[src/rtl/param_serializer_fsm.sv]
// param_serializer_fsm: parallel-to-serial shifter with programmable width,
// bit period (DIV clocks per bit) and shift direction.
// Optional build macro: SERIALIZER_PARITY_EN appends one even-parity bit
// (XOR of the captured word) after the data bits. Left undefined, there is
// no PARITY state and no parity logic.
//
// Handshake: ready=1 only in IDLE. A start sampled high on a rising edge
// while ready=1 captures data_input, and the FSM moves to LOAD. start is
// ignored in every other state. A falling edge on ss, seen while in WAIT,
// starts the shift-out. ss high while sending abandons the frame.
module param_serializer_fsm #(
  parameter int WIDTH     = 16,
  parameter int DIV       = 1,
  parameter int MSB_FIRST = 0
) (
  input  logic                           clock,
  input  logic                           resetn,
  input  logic                           start,
  input  logic [WIDTH-1:0]               data_input,
  input  logic                           ss,
  output logic                           ready,
  output logic                           busy,
  output logic                           data_output,
  output logic                           data_sent,
  output logic                           aborted,
  output logic [2:0]                     y_Q,
  output logic [$clog2(WIDTH+1)-1:0]     bit_count
);

  localparam int CW = $clog2(WIDTH + 1);
  // With DIV=1 the divider collapses to a constant-zero bit, so it is trimmed away.
  localparam int DW = (DIV > 1) ? $clog2(DIV) : 1;
  localparam logic [DW-1:0] DIV_LAST = DW'(DIV - 1);
  localparam logic [CW-1:0] LAST_BIT = CW'(WIDTH - 1);
  localparam logic [CW-1:0] FULL_CNT = CW'(WIDTH);

  typedef enum logic [2:0] {
    S_IDLE   = 3'd0,
    S_LOAD   = 3'd1,
    S_WAIT   = 3'd2,
    S_SEND   = 3'd3,
    S_PARITY = 3'd4
  } state_e;

  state_e           state_q;
  logic [WIDTH-1:0] shift_q;
  logic [CW-1:0]    cnt_q;
  logic [DW-1:0]    div_q;
  logic             ss_q;
  logic             sent_q;
  logic             abort_q;
`ifdef SERIALIZER_PARITY_EN
  logic             parity_q;
`endif

  logic div_tc;
  logic ss_fall;

  assign div_tc  = (div_q == DIV_LAST);
  assign ss_fall = ss_q & ~ss;

  // Frame sequencing, shift register, bit/divider counters and completion pulses.
  always_ff @(posedge clock or negedge resetn) begin
    if (!resetn) begin
      state_q  <= S_IDLE;
      shift_q  <= '0;
      cnt_q    <= '0;
      div_q    <= '0;
      ss_q     <= 1'b1;
      sent_q   <= 1'b0;
      abort_q  <= 1'b0;
`ifdef SERIALIZER_PARITY_EN
      parity_q <= 1'b0;
`endif
    end else begin
      ss_q    <= ss;
      sent_q  <= 1'b0;
      abort_q <= 1'b0;
      case (state_q)
        S_IDLE: begin
          if (start) begin
            shift_q  <= data_input;
`ifdef SERIALIZER_PARITY_EN
            parity_q <= ^data_input;
`endif
            cnt_q    <= '0;
            div_q    <= '0;
            state_q  <= S_LOAD;
          end
        end
        S_LOAD: begin
          state_q <= S_WAIT;
        end
        S_WAIT: begin
          // Only a high-to-low transition seen here starts the frame; a level
          // that was already low on entry has to go high and fall again.
          if (ss_fall) begin
            state_q <= S_SEND;
          end
        end
        S_SEND: begin
          if (ss) begin
            // Deselect beats a coincident last-bit terminal count.
            state_q <= S_IDLE;
            abort_q <= 1'b1;
            cnt_q   <= '0;
            div_q   <= '0;
          end else if (div_tc) begin
            div_q <= '0;
            if (MSB_FIRST != 0) begin
              shift_q <= {shift_q[WIDTH-2:0], 1'b0};
            end else begin
              shift_q <= {1'b0, shift_q[WIDTH-1:1]};
            end
            if (cnt_q != FULL_CNT) begin
              cnt_q <= cnt_q + 1'b1;
            end
            if (cnt_q == LAST_BIT) begin
`ifdef SERIALIZER_PARITY_EN
              state_q <= S_PARITY;
`else
              state_q <= S_IDLE;
              sent_q  <= 1'b1;
`endif
            end
          end else begin
            div_q <= div_q + 1'b1;
          end
        end
`ifdef SERIALIZER_PARITY_EN
        S_PARITY: begin
          if (ss) begin
            state_q <= S_IDLE;
            abort_q <= 1'b1;
            cnt_q   <= '0;
            div_q   <= '0;
          end else if (div_tc) begin
            div_q   <= '0;
            state_q <= S_IDLE;
            sent_q  <= 1'b1;
          end else begin
            div_q <= div_q + 1'b1;
          end
        end
`endif
        default: begin
          state_q <= S_IDLE;
        end
      endcase
    end
  end

  // Serial pin: the bit at the output end of the shift register while sending, else 0.
  always_comb begin
    data_output = 1'b0;
    case (state_q)
      S_SEND: data_output = (MSB_FIRST != 0) ? shift_q[WIDTH-1] : shift_q[0];
`ifdef SERIALIZER_PARITY_EN
      S_PARITY: data_output = parity_q;
`endif
      default: data_output = 1'b0;
    endcase
  end

  assign ready     = (state_q == S_IDLE);
  assign busy      = (state_q != S_IDLE);
  assign data_sent = sent_q;
  assign aborted   = abort_q;
  assign y_Q       = state_q;
  assign bit_count = cnt_q;

endmodule
[config.mk]
export PLATFORM = asap7
export DESIGN_NAME = param_serializer_fsm
export DESIGN_NICKNAME = d
export VERILOG_FILES = /design/src/rtl/param_serializer_fsm.sv
export SDC_FILE = /design/constraint.sdc
export NUM_CORES = 1
export LEC_CHECK = 0
export BUFFER_PORTS_ARGS = -buffer_cell BUFx2_ASAP7_75t_R
export CAP_MARGIN = 20
export CORE_MARGIN = 1
export CORE_UTILIZATION = 50
export CORNER = BC
export CTS_CLUSTER_DIAMETER = 8
export DETAILED_ROUTE_END_ITERATION = 10
export GPL_TIMING_DRIVEN = 0
export HOLD_SLACK_MARGIN = 12.0
export PLACE_DENSITY = 0.77
export SYNTH_ARGS = -nofsm -noshare
export SYNTH_HDL_FRONTEND = slang
export SYNTH_SLANG_ARGS = --single-unit
[constraint.sdc]
# times in ps, capacitances in fF
create_clock -name clock -period 130 [get_ports clock]
set_input_delay 6.5 -clock clock [delete_from_list [all_inputs] [get_ports clock]]
set_output_delay 6.5 -clock clock [all_outputs]
set_load 0.5 [all_outputs]
# Word-level counts from Yosys, hierarchy flattened
# Index checks and enable logic that the tools add are counted.
# word_totals
regBits	28
input_bits	20
out_inout_bits	13
# classes
addsub	2
n_eq_ne	12
muxes	26
n_bitwise	2
reduce_logical	7
# ops
op	n
16-bit 2-to-1 mux	3
16-bit one-hot mux with 2 select lines	1
5-bit 2-to-1 mux	4
3-bit 2-to-1 mux	5
3-bit one-hot mux with 4 select lines	1
4-bit AND reduction	3
1-bit 2-to-1 mux	10
5-bit one-hot mux with 2 select lines	1
3-bit inequality test, second input constant	3
2-bit inequality test, second input constant	4
3-bit by 2-bit equality test with 1-bit output, second input constant	2
5-bit by 1-bit adder with 5-bit output, second input constant	1
5-bit by 4-bit equality test with 1-bit output, second input constant	1
5-bit inequality test, second input constant	1
3-bit by 1-bit equality test with 1-bit output, second input constant	1
3-bit logical NOT	1
3-bit nonzero test	1
1-bit one-hot mux with 2 select lines	1
2-bit AND reduction	1
2-bit nonzero test	1
1-bit adder, second input constant	1
1-bit bitwise AND	1
1-bit inverter	1

# Longest topological paths before layout
# Gate-level depths: netlist of run 1.
# logic_depth
depth_word	5
mapped_depth	6
depth_no_buf	3

# Worst setup path before layout of run 1
# Ideal clock, no wire load.
# synth_timing
kind	register to register
from	register state_q[0] (netlist: y_Q[0])
to	register shift_q[15]
setup_time_ps	14.6
t_arrival_ps	135.1
required_time_ps	115.4
setup_slack_ps	-19.8
path_stages_with_launch	7
path_cell_list	DFFASRHQNx1 BUFx6f AND3x1 BUFx6f BUFx6f AND3x1 AO21x2
# synth_via
elab_chain_cells	3
word_cells_on_any_way	8
# synth_lines
element	line	rtl
from (decl)	45	state_e state_q;
from (signal assigned)	65	state_q <= S_IDLE;
from (signal assigned)	88	state_q <= S_LOAD;
from (signal assigned)	92	state_q <= S_WAIT;
3-bit by 2-bit equality test with 1-bit output / 3-bit logical NOT (equally long branches)	79	case (state_q)
2-bit inequality test (no line) / 2-bit nonzero test (equally long branches)	n/a	
4-bit AND reduction (no line)	n/a	
to (signal assigned)	82	shift_q <= data_input;
to (signal assigned)	111	shift_q <= {shift_q[WIDTH-2:0], 1'b0};
to (signal assigned)	113	shift_q <= {1'b0, shift_q[WIDTH-1:1]};
to (decl)	46	logic [WIDTH-1:0] shift_q;
# Parallel ways exist; a longest one is shown, timed or not.
# A chain may end at the register's enable or synchronous reset.

# Worst setup path in the final report of run 1
# layout_timing
from	register state_q[1] (netlist: y_Q[1])
to	register shift_q[7]
# The elaborated chain is that of the path after synthesis.

==> metrics.csv, run 1 <==
stage,metric,value,unit
cts,CTS clock-pin slew for the worst setup and hold paths,33,ps
yosys,sequential-to-total area share from yosys stat,43.3,%
yosys,Synth Warn #,1,
sta,Final Max Slew Viols,0,
cts,H-Tree Depth,1,
die,num ports,33,
sta,RSZ-0062 raised after global routing,true,
detailed_routing,DRC Markers,0,
yosys,Yosys cell types,31,
global_routing,GRT M2 Usage,18.6,%
detailed_routing,Post-DRT Antenna Nets,0,
sta,final setup violation count,30,
yosys,Post-Syn Area,22.7,um^2
yosys,Area contributors post-synth,"DFFASRHQNx1 43%, OAI21x1 15%, OA21x2 8.1%",
global_routing,Tot GR Track Use,9.09,%
setup_path,"Worst Path Class, Setup",flip-flop to flip-flop,
setup_path,Critical Path RT,154,ps
global_routing,vias in the first global route,1972,
layout,share of cells above drive strength 1,56.4,%
global_routing,M3 usage,20.2,%
outcome,failing checks,setup timing,
die,Core ar.,43.4,um^2
worst_hold_path,Hold WC Path Type,input pin to asynchronous set/reset pin,
setup_path,R2R depth,6,
layout,final layout net count,309,
die,initial core utilization,52.4,%
cts,worst skew pair latency,38,ps
layout,n_diodes,0,
sta,"Hold Vio Cnt, Final",0,
cts,CTS max path bufs,2,
sta,Total Neg Setup Slack,-809,ps
detailed_routing,WL/cell,1.67,um
die,Die Width,8.74,um
detailed_routing,DR vias/cell,5.94,
layout,Reg area,9.86,um^2
sta,Final Skew,4.13,ps
sta,Period minus WS final,163,ps
global_routing,GRT Residual Overflow,0,
layout,fill count,195,
cts,Root Buffer,BUFx2,
yosys,syn avg cell area,0.151,um^2
global_routing,M4 Use GR,1.39,%
setup_path,crit end category,flip-flop,
die,Die Y,8.74,um
placement,RePlAce Congestion,0.519,
pwr,Leakage,0.0204,uW
detailed_routing,final wirelength,561,um
sta,worst-margin pin slew,86.5,ps
sta,Tcrit/Tclk final,126,%
yosys,top-area cell type share of the netlist area,43.3,%
sta,PnR worst setup slack,-33.4,ps
placement,Placed Instance Area,27.7,um^2
placement,Post-DP HPWL,330,um
global_routing,largest net degree at the start of global routing,27,
setup_path,CP Launch Type,flip-flop,
global_routing,first-pass GRT wire length,890,um
detailed_routing,Initial DRT Pass Iterations,4,
flow_run,max cap viols,0,
setup_path,"Max FO, Critical Path",5,
layout,area of the multi-input gates,10.7,um^2
placement,pre-CTS setup slack,-24.1,ps
pwr,Final Power,1830,uW
die,row cnt,24,
global_routing,GR peak layer,M3,
sta,slew margin rel.,73.0,%
cts,CTS Sinks,26,
die,die area,76.5,um^2
detailed_routing,initial DRC count,46,
detailed_routing,vias post-DR,1990,
cts,CTS tree,built,
pwr,Pwr per Cell Area,51900,nW/um^2
outcome,run status,finished with violations,
layout,Final Cell Area,35.3,um^2
yosys,Mapped Cells,151,
yosys,leading area contributor after synthesis,DFFASRHQNx1,
cts,cts bufs inserted,3,
sta,fmax,6120,MHz
yosys,Synth Register Bits,26,
placement,Port Buffer Count,31,
pwr,VDD IR max,11.3,mV
layout,Area Overhead vs Synth,55.3,%
setup_path,CP arrival,188,ps
-- sequential cells by signal (all words and copies together) (netlist names) --
register and cells:
aborted 1, bit_count 5, data_sent 1, shift_q 16, ss_q 1, y_Q 2
-- worst max-delay path, stage by stage, from the launching register on --
cell	delay (ps)
DFFASRHQNx1	48
BUFx6f	18
BUFx6f	14
OR3x2	24
AND2x4	18
BUFx6f	16
OAI21x1	9
-- synth_stat cells --
library cell  instances
NOR3x1                1
OAI22x1               1
NOR2x1                4
OA21x2               18
AND3x1                5
INVx1                10
INVx2                 3
AO31x2                1
AND4x1                1
AO221x1               1
BUFx5                 1
AND2x2                3
AO22x1                2
DFFASRHQNx1          26
BUFx12f               2
OAI21x1              30
AO21x2                1
OR4x1                 2
AND2x4                1
NAND3x2               1
BUFx3                 1
TIEHIx1               1
OR2x4                 1
BUFx2                 4
OR3x1                17
BUFx6f                4
OA211x2               1
OR3x2                 1
BUFx4f                2
AO21x1                4
TIELOx1               1
-- worst paths after layout --
| kind | start | endpoint | slack [ps] |
|---|---|---|---|
| max in group asynchronous | resetn | ss_q | 76 |
| min | resetn | shift_q[4] | 11 |
| min reg2reg | shift_q[1] | shift_q[1] | 47 |
| max reg2reg | y_Q[1] | shift_q[7] | -33 |
| max | y_Q[1] | shift_q[7] | -33 |
| min in group clock | data_input[13] | shift_q[13] | 13 |
-- logic make-up (layout without fill, tap and decap cells) --
logic type	count (synthesis)	after routing	share of synthesized area, %
simple gates	37	37	16.1
flops	26	26	43.3
other cells	2	27	0.385
compound gates	59	59	29.4
buf+inv	27	138	10.8
-- layer usage --
metal  up-vias  routed length (um)
M7           -                   0
M6           0                   0
M5           0                  21
M4          22                  41
M3         114                 315
M2        1089                 183
M1         765                   -
-- what timing repair did --
action                                  CTS  global route
pin swaps                                11             6
endpoints found under the setup margin   33            35
setup buffers                            22             2
cloned                                    1             2
endpoints found under the hold margin    48             4
resized for setup                        18            15
hold buffers                             46             4
-- report_power, final --
group / internal [uW] / switching, uW / leakage (uW)
sequential: 420 / 73.1 / 0.00288
clock: 31.9 / 91.6 / 0.000130
combinational: 679 / 538 / 0.0174
total: 1130 / 702 / 0.0204
-- placed cells by master, fill, tap and decap left out, types with 2 or more instances in the layout --
| cell | instances |
|---|---|
| OR4x1 | 2 |
| AND2x2 | 2 |
| AND2x4 | 2 |
| OA21x2 | 18 |
| BUFx12f | 4 |
| INVx2 | 4 |
| AO21x1 | 4 |
| BUFx3 | 24 |
| INVx3 | 3 |
| TIEHIx1 | 26 |
| AO22x1 | 2 |
| INVx1 | 6 |
| AND3x1 | 5 |
| NOR2x1 | 3 |
| OR3x1 | 17 |
| DFFASRHQNx1 | 26 |
| OAI21x1 | 30 |
| BUFx4f | 2 |
| BUFx2 | 78 |
| BUFx6f | 16 |
-- final cells by class --
| class | instances | share of cell area, % |
|---|---|---|
| tie cells | 27 | 3.34 |
| repair buffers | 108 | 25.3 |
| flip-flops and latches | 26 | 27.9 |
| multi-input cells | 96 | 30.2 |
| well taps | 48 | 3.96 |
| inverters | 13 | 2.02 |
| plain buffers | 14 | 6.73 |
| clock buffers | 3 | 0.619 |
-- stage by stage --
stage / util (%) / hold WS (ps) / cells
after floorplan: - / -19.3 / 176
after global placement: 63.9 / 13.2 / 255
after detailed placement: 63.9 / 13.4 / 255
after CTS: 78.7 / 12.2 / 327
after global routing: 81.4 / 12.0 / 335
final: 81.4 / 11.5 / 335
Note: power is estimated with default switching activity, not from simulation.
==> run 2, diff against run 1 <==
- BUFFER_PORTS_ARGS: -buffer_cell BUFx2_ASAP7_75t_R -> unset
- CORE_UTILIZATION: 50 -> 56
- DONT_BUFFER_PORTS: unset -> 1
==> run 2 against run 1 <==
Largest cell class is now multi-input combinational cells. Highest routed layer unchanged. Clock power down 3%. Count of clock-buffer cells in the layout unchanged. The run ends with hold timing, setup timing unresolved. Sequential share of layout area up 2.9 points. Setup slack better by 4.6 ps.
==> metrics.csv, run 2 (synthesis gave the netlist of run 1 again) <==
stage,metric,value,unit
placement,Port Buffer Count,0,
sta,"Hold Vio Cnt, Final",5,
sta,WHS,-44.6,ps
outcome,failing checks,"hold timing, setup timing",
worst_hold_path,Hold WC Path Type,input pin to flip-flop,
sta,PnR worst setup slack,-28.8,ps
sta,RSZ-0062 raised after global routing,true,
layout,"commonest non-fill, non-tap cells in the layout","61 x BUFx2, 30 x OAI21x1, 26 x DFFASRHQNx1, 26 x TIEHIx1, 18 x OA21x2",
setup_path,CP arrival,182,ps
layout,area of the multi-input gates,10.7,um^2
die,row cnt,23,
sta,final setup violation count,29,
layout,final layout net count,272,
die,Die Y,8.37,um
cts,CTS tree,built,
detailed_routing,DRC Markers,0,
layout,share of cells above drive strength 1,48.8,%
setup_path,crit end category,flip-flop,
global_routing,first-pass GRT wire length,852,um
placement,Post-DP HPWL,317,um
sta,Period minus WS final,159,ps
detailed_routing,final wirelength,523,um
global_routing,M4 Use GR,2.06,%
cts,CTS clock-pin slew for the worst setup and hold paths,32,ps
sta,slew margin rel.,72.1,%
cts,Root Buffer,BUFx2,
detailed_routing,Initial DRT Pass Iterations,3,
global_routing,GR peak layer,M3,
sta,Tcrit/Tclk final,122,%
placement,Cell Count Post-Placement,222,
flow_run,max cap viols,0,
cts,CTS Sinks,26,
global_routing,M3 usage,21.4,%
global_routing,vias in the first global route,1799,
die,die area,70.1,um^2
layout,"most common cell after layout, fill and taps aside",BUFx2,
global_routing,Tot GR Track Use,9.67,%
detailed_routing,vias post-DR,1839,
sta,fmax,6300,MHz
pwr,VDD IR max,18.0,mV
layout,Largest register FFs,16,
cts,worst skew pair latency,37,ps
die,num ports,33,
die,Die Width,8.37,um
detailed_routing,Post-DRT Antenna Nets,0,
die,Core ar.,39.2,um^2
detailed_routing,initial DRC count,8,
placement,RePlAce Congestion,0.490,
layout,Area Overhead vs Synth,40.6,%
layout,fill count,175,
pwr,Final Power,1650,uW
detailed_routing,WL/cell,1.77,um
cts,cts bufs inserted,3,
outcome,run status,finished with violations,
global_routing,GRT M2 Usage,20.9,%
global_routing,largest net degree at the start of global routing,27,
global_routing,GRT Residual Overflow,0,
pwr,Leakage,0.0173,uW
pwr,Pwr per Cell Area,51500,nW/um^2
cts,CTS max path bufs,2,
sta,worst-margin pin slew,89.4,ps
cts,H-Tree Depth,1,
layout,fin util,81.5,%
die,initial core utilization,58.0,%
layout,most flop-heavy register,shift_q,
detailed_routing,DR vias/cell,6.21,
setup_path,"Worst Path Class, Setup",flip-flop to flip-flop,
layout,"non-filler cells, final",296,
layout,n_diodes,0,
sta,Final Skew,4.10,ps
setup_path,Critical Path RT,153,ps
setup_path,CP Launch Type,flip-flop,
layout,Reg area,9.86,um^2
sta,Final Max Slew Viols,0,
setup_path,"Max FO, Critical Path",10,
## run 2: layer usage
layer | vias to the layer above | part of all wire, % | wire length (um)
M3 | 126 | 53 | 277
M6 | 0 | 0 | 0
M1 | 690 | - | -
M2 | 1000 | 33 | 172
M4 | 23 | 9.9 | 52
M5 | 0 | 3.8 | 20
M7 | - | 0 | 0
## run 2: path summary, 6_finish.rpt
path                              from          end  slack, ps  cells after the start
min reg2reg                shift_q[10]  shift_q[10]         47                      2
max in group asynchronous       resetn         ss_q         77                      4
min                                 ss         ss_q        -45                      0
max                             y_Q[0]   shift_q[2]        -29                      6
max reg2reg                     y_Q[0]   shift_q[2]        -29                      6
min in group asynchronous       resetn   shift_q[8]         13                      4
## run 2: metrics by stage
step	setup TNS (ps)	hold slack (ps)	instance area, um^2	setup WS, ps
CTS	-595	-44.2	31.4	-25.3
global placement	-387	-9.83	25.4	-23.8
floorplan	-272	-19.3	24.1	-18.3
global route	-737	-45.9	32.0	-31.6
detailed placement	-445	-9.75	25.4	-26.4
finish	-647	-44.6	32.0	-28.8
## run 2: what timing repair did
action                                  CTS  global route
hold buffers                             55             2
gates resized for setup                  17             5
hold endpoints to repair                 52            25
setup buffers                             8             3
endpoints found under the setup margin   29            29
gates cloned                              3             0
pin swaps                                 7             2
## run 2: cell type report
cell class / instances / area share [%]
Clock buffer: 3 / 0.684
Buffer: 14 / 6.88
Tie cell: 27 / 3.69
Timing Repair Buffer: 71 / 18.3
Sequential cell: 26 / 30.8
Multi-Input combinational cell: 96 / 33.5
Inverter: 13 / 1.96
Tap cell: 46 / 4.19
## run 2: power by group
part	internal, uW	switching (uW)	leakage [uW]
registers	420	75.3	0.00288
logic	541	493	0.0143
clock network	31.9	86.9	0.000130
## run 2: worst max-delay path, cell delays in order (launching register included)
cell         delay, ps
DFFASRHQNx1         48
BUFx6f              18
BUFx6f              13
NOR3x2              14
BUFx6f              19
OR3x1               24
OAI21x1              7
==> run 3, diff against run 2 <==
- ABC_AREA: unset -> 1
- CORE_UTILIZATION: 56 -> 57
- PLACE_DENSITY: 0.77 -> 0.78
==> run 3 against run 2 <==
Sequential share of layout area down 3.7 points. Count of clock-buffer cells in the layout up 1. Clock skew down 0.77 ps. Hold slack better by 56 ps. Synthesized area up 15%. Combinational power up 64%. Highest routed layer unchanged. Non-clock buffer count up 6. Routed wire length up 14%. Fmax down 12%. Power up 45%. Die area up 9.8%. The flow finishes with violations (setup timing).
==> metrics.csv, run 3 <==
stage,metric,value,unit
cts,Root Buffer,BUFx2,
sta,worst-margin pin slew,88.5,ps
yosys,Area contributors post-synth,"DFFASRHQNx1 38%, OAI21x1 19%, NAND3x1 10%",
placement,Port Buffer Count,0,
die,Die Width,8.77,um
layout,most flop-heavy register,shift_q,
yosys,top-area cell type share of the netlist area,37.7,%
pwr,Pwr per Cell Area,65900,nW/um^2
sta,RSZ-0062 raised after global routing,true,
outcome,run status,finished with violations,
sta,Final Max Slew Viols,0,
yosys,Yosys cell types,22,
detailed_routing,DRC Markers,0,
setup_path,CP Launch Type,flip-flop,
sta,slew margin rel.,72.4,%
setup_path,"Max FO, Critical Path",5,
global_routing,Tot GR Track Use,9.60,%
detailed_routing,WL/cell,1.74,um
sta,WHS,11.8,ps
setup_path,"Slowest-stage cell, CP",DFFASRHQNx1,
cts,CTS tree,built,
setup_path,CP Cell Sequence,BUFx12 -> XOR2x1 -> NOR2x1 -> BUFx6f -> AO21x1 -> NAND2x1,
die,row cnt,24,
detailed_routing,vias post-DR,2193,
layout,Final Cell Area,36.3,um^2
layout,final layout net count,314,
yosys,sequential-to-total area share from yosys stat,37.7,%
layout,share of cells above drive strength 1,38.9,%
layout,"commonest non-fill, non-tap cells in the layout","65 x BUFx2, 42 x OAI21x1, 26 x DFFASRHQNx1, 26 x TIEHIx1, 24 x NAND2x1",
yosys,most common cell in the netlist,OAI21x1,
die,num ports,33,
placement,Post-DP HPWL,361,um
global_routing,first-pass GRT wire length,958,um
die,die area,77.0,um^2
global_routing,vias in the first global route,2064,
layout,Area Overhead vs Synth,38.8,%
cts,cts bufs inserted,3,
placement,pre-CTS setup slack,-51.8,ps
cts,CTS Sinks,26,
cts,worst skew pair latency,38,ps
cts,H-Tree Depth,1,
yosys,Synth Register Bits,26,
setup_path,crit end category,flip-flop,
setup_path,Reg-to-Reg Start,y_Q[1],
sta,Final Skew,3.33,ps
die,Die Y,8.77,um
worst_hold_path,Hold WC Path Type,input pin to asynchronous set/reset pin,
global_routing,GRT Residual Overflow,0,
die,Core ar.,43.4,um^2
yosys,Post-Syn Area,26.2,um^2
detailed_routing,Post-DRT Antenna Nets,0,
yosys,ys flop type,DFFASRHQNx1,
detailed_routing,M2 WL,196,um
layout,Largest register FFs,16,
detailed_routing,DR WL M4,77,um
detailed_routing,M3 wire len,305,um
setup_path,crit-path max cell delay,51,ps
placement,Placed Instance Area,28.8,um^2
setup_path,R2R Setup Slk,-51,ps
yosys,Synth Warn #,1,
sta,"Hold Vio Cnt, Final",0,
yosys,syn avg cell area,0.141,um^2
detailed_routing,Initial DRT Pass Iterations,3,
placement,RePlAce Congestion,0.504,
pwr,Leakage,0.0190,uW
global_routing,largest net degree at the start of global routing,27,
die,initial core utilization,60.3,%
flow_run,max cap viols,0,
setup_path,"Worst Path Class, Setup",flip-flop to flip-flop,
yosys,leading area contributor after synthesis,DFFASRHQNx1,
pwr,VDD IR max,16.0,mV
detailed_routing,final wirelength,595,um
yosys,Async SR Flop Fraction,100,%
layout,n_diodes,0,
pwr,Final Power,2390,uW
layout,fill count,180,
sta,final setup violation count,29,
detailed_routing,initial DRC count,34,
sta,PnR worst setup slack,-50.7,ps
cts,CTS clock-pin slew for the worst setup and hold paths,33,ps
sta,Tcrit/Tclk final,139,%
setup_path,Critical Path RT,155,ps
setup_path,CP arrival,206,ps
yosys,Mapped Cells,186,
layout,fin util,83.7,%
outcome,failing checks,setup timing,
detailed_routing,DR vias/cell,6.43,
sta,Period minus WS final,181,ps
setup_path,Setup crit start,y_Q[1],
sta,fmax,5530,MHz
yosys,top post-synthesis cells by count,"42 x OAI21x1, 26 x DFFASRHQNx1, 25 x NAND2x1",
layout,"most common cell after layout, fill and taps aside",BUFx2,
cts,CTS max path bufs,2,
[run 3: metrics by stage]
stage          std cells  setup TNS [ps]
5_1_grt              341           -1285
2_1_floorplan        211            -879
3_5_place_dp         259           -1154
4_1_cts              338           -1085
3_3_place_gp         259           -1084
6_report             341           -1184
[run 3: final timing paths]
| path | endpoint | cells after the start |
|---|---|---|
| worst min-delay path | shift_q[13] | 4 |
| worst max-delay path | shift_q[1] | 6 |
| min in group clock | shift_q[4] | 7 |
| worst max register to register | shift_q[1] | 6 |
| max in group asynchronous | ss_q | 4 |
| worst min register to register | bit_count[2] | 1 |
[run 3: critical path: cells and delay by family (launching register included)]
kind / cells / cell delay [ps]
XOR/XNOR: 1 / 24
AND/OR/NAND/NOR: 2 / 31
buffers and inverters: 2 / 42
flip-flops: 1 / 51
AO/OA/AOI/OAI: 1 / 18
[run 3: final cells by class]
cell class / instances / area, um^2 / area share (%)
Sequential cell: 26 / 9.86 / 27.1
Tap cell: 48 / 1.40 / 3.86
Tie cell: 27 / 1.18 / 3.25
Timing Repair Buffer: 78 / 6.30 / 17.3
Inverter: 16 / 0.860 / 2.37
Buffer: 13 / 1.85 / 5.10
Multi-Input combinational cell: 129 / 14.5 / 39.8
Clock buffer: 4 / 0.394 / 1.08
[run 3: cells by family (layout without fill, tap and decap cells)]
logic type,count (synthesis),after routing,synth area share [%]
AOI/OAI and AO/OA,61,61,25.3
other,2,27,0.334
DFF,26,26,37.7
and+or+nand+nor,66,67,27.8
buffers and inverters,30,111,8.19
xor gates and xnor gates,1,1,0.669
[run 3: report_power, final]
part           switching (uW)  leakage [uW]  internal, uW  total [uW]
logic                     946        0.0158           747        1690
registers                99.2       0.00288           442         541
clock network            92.5      0.000283          66.4         159
[run 3: repair_timing]
item / 4_1_cts / 5_1_grt
setup buffers: 10 / 5
endpoints found under the hold margin: 52 / 0
setup endpoints to repair: 30 / 30
cloned: 6 / 0
hold buffers: 59 / 0
gates resized for setup: 31 / 4
pin swaps: 8 / 2
[run 3: per-layer routing]
| metal | vias to the layer above | global-route usage (%) | share of wire, % |
|---|---|---|---|
| M1 | 794 | - | - |
| M3 | 196 | 20.4 | 51 |
| M5 | 0 | 2.08 | 2.7 |
| M7 | - | 0 | 0 |
| M6 | 0 | 0 | 0 |
| M4 | 17 | 2.47 | 13 |
| M2 | 1186 | 21.4 | 33 |
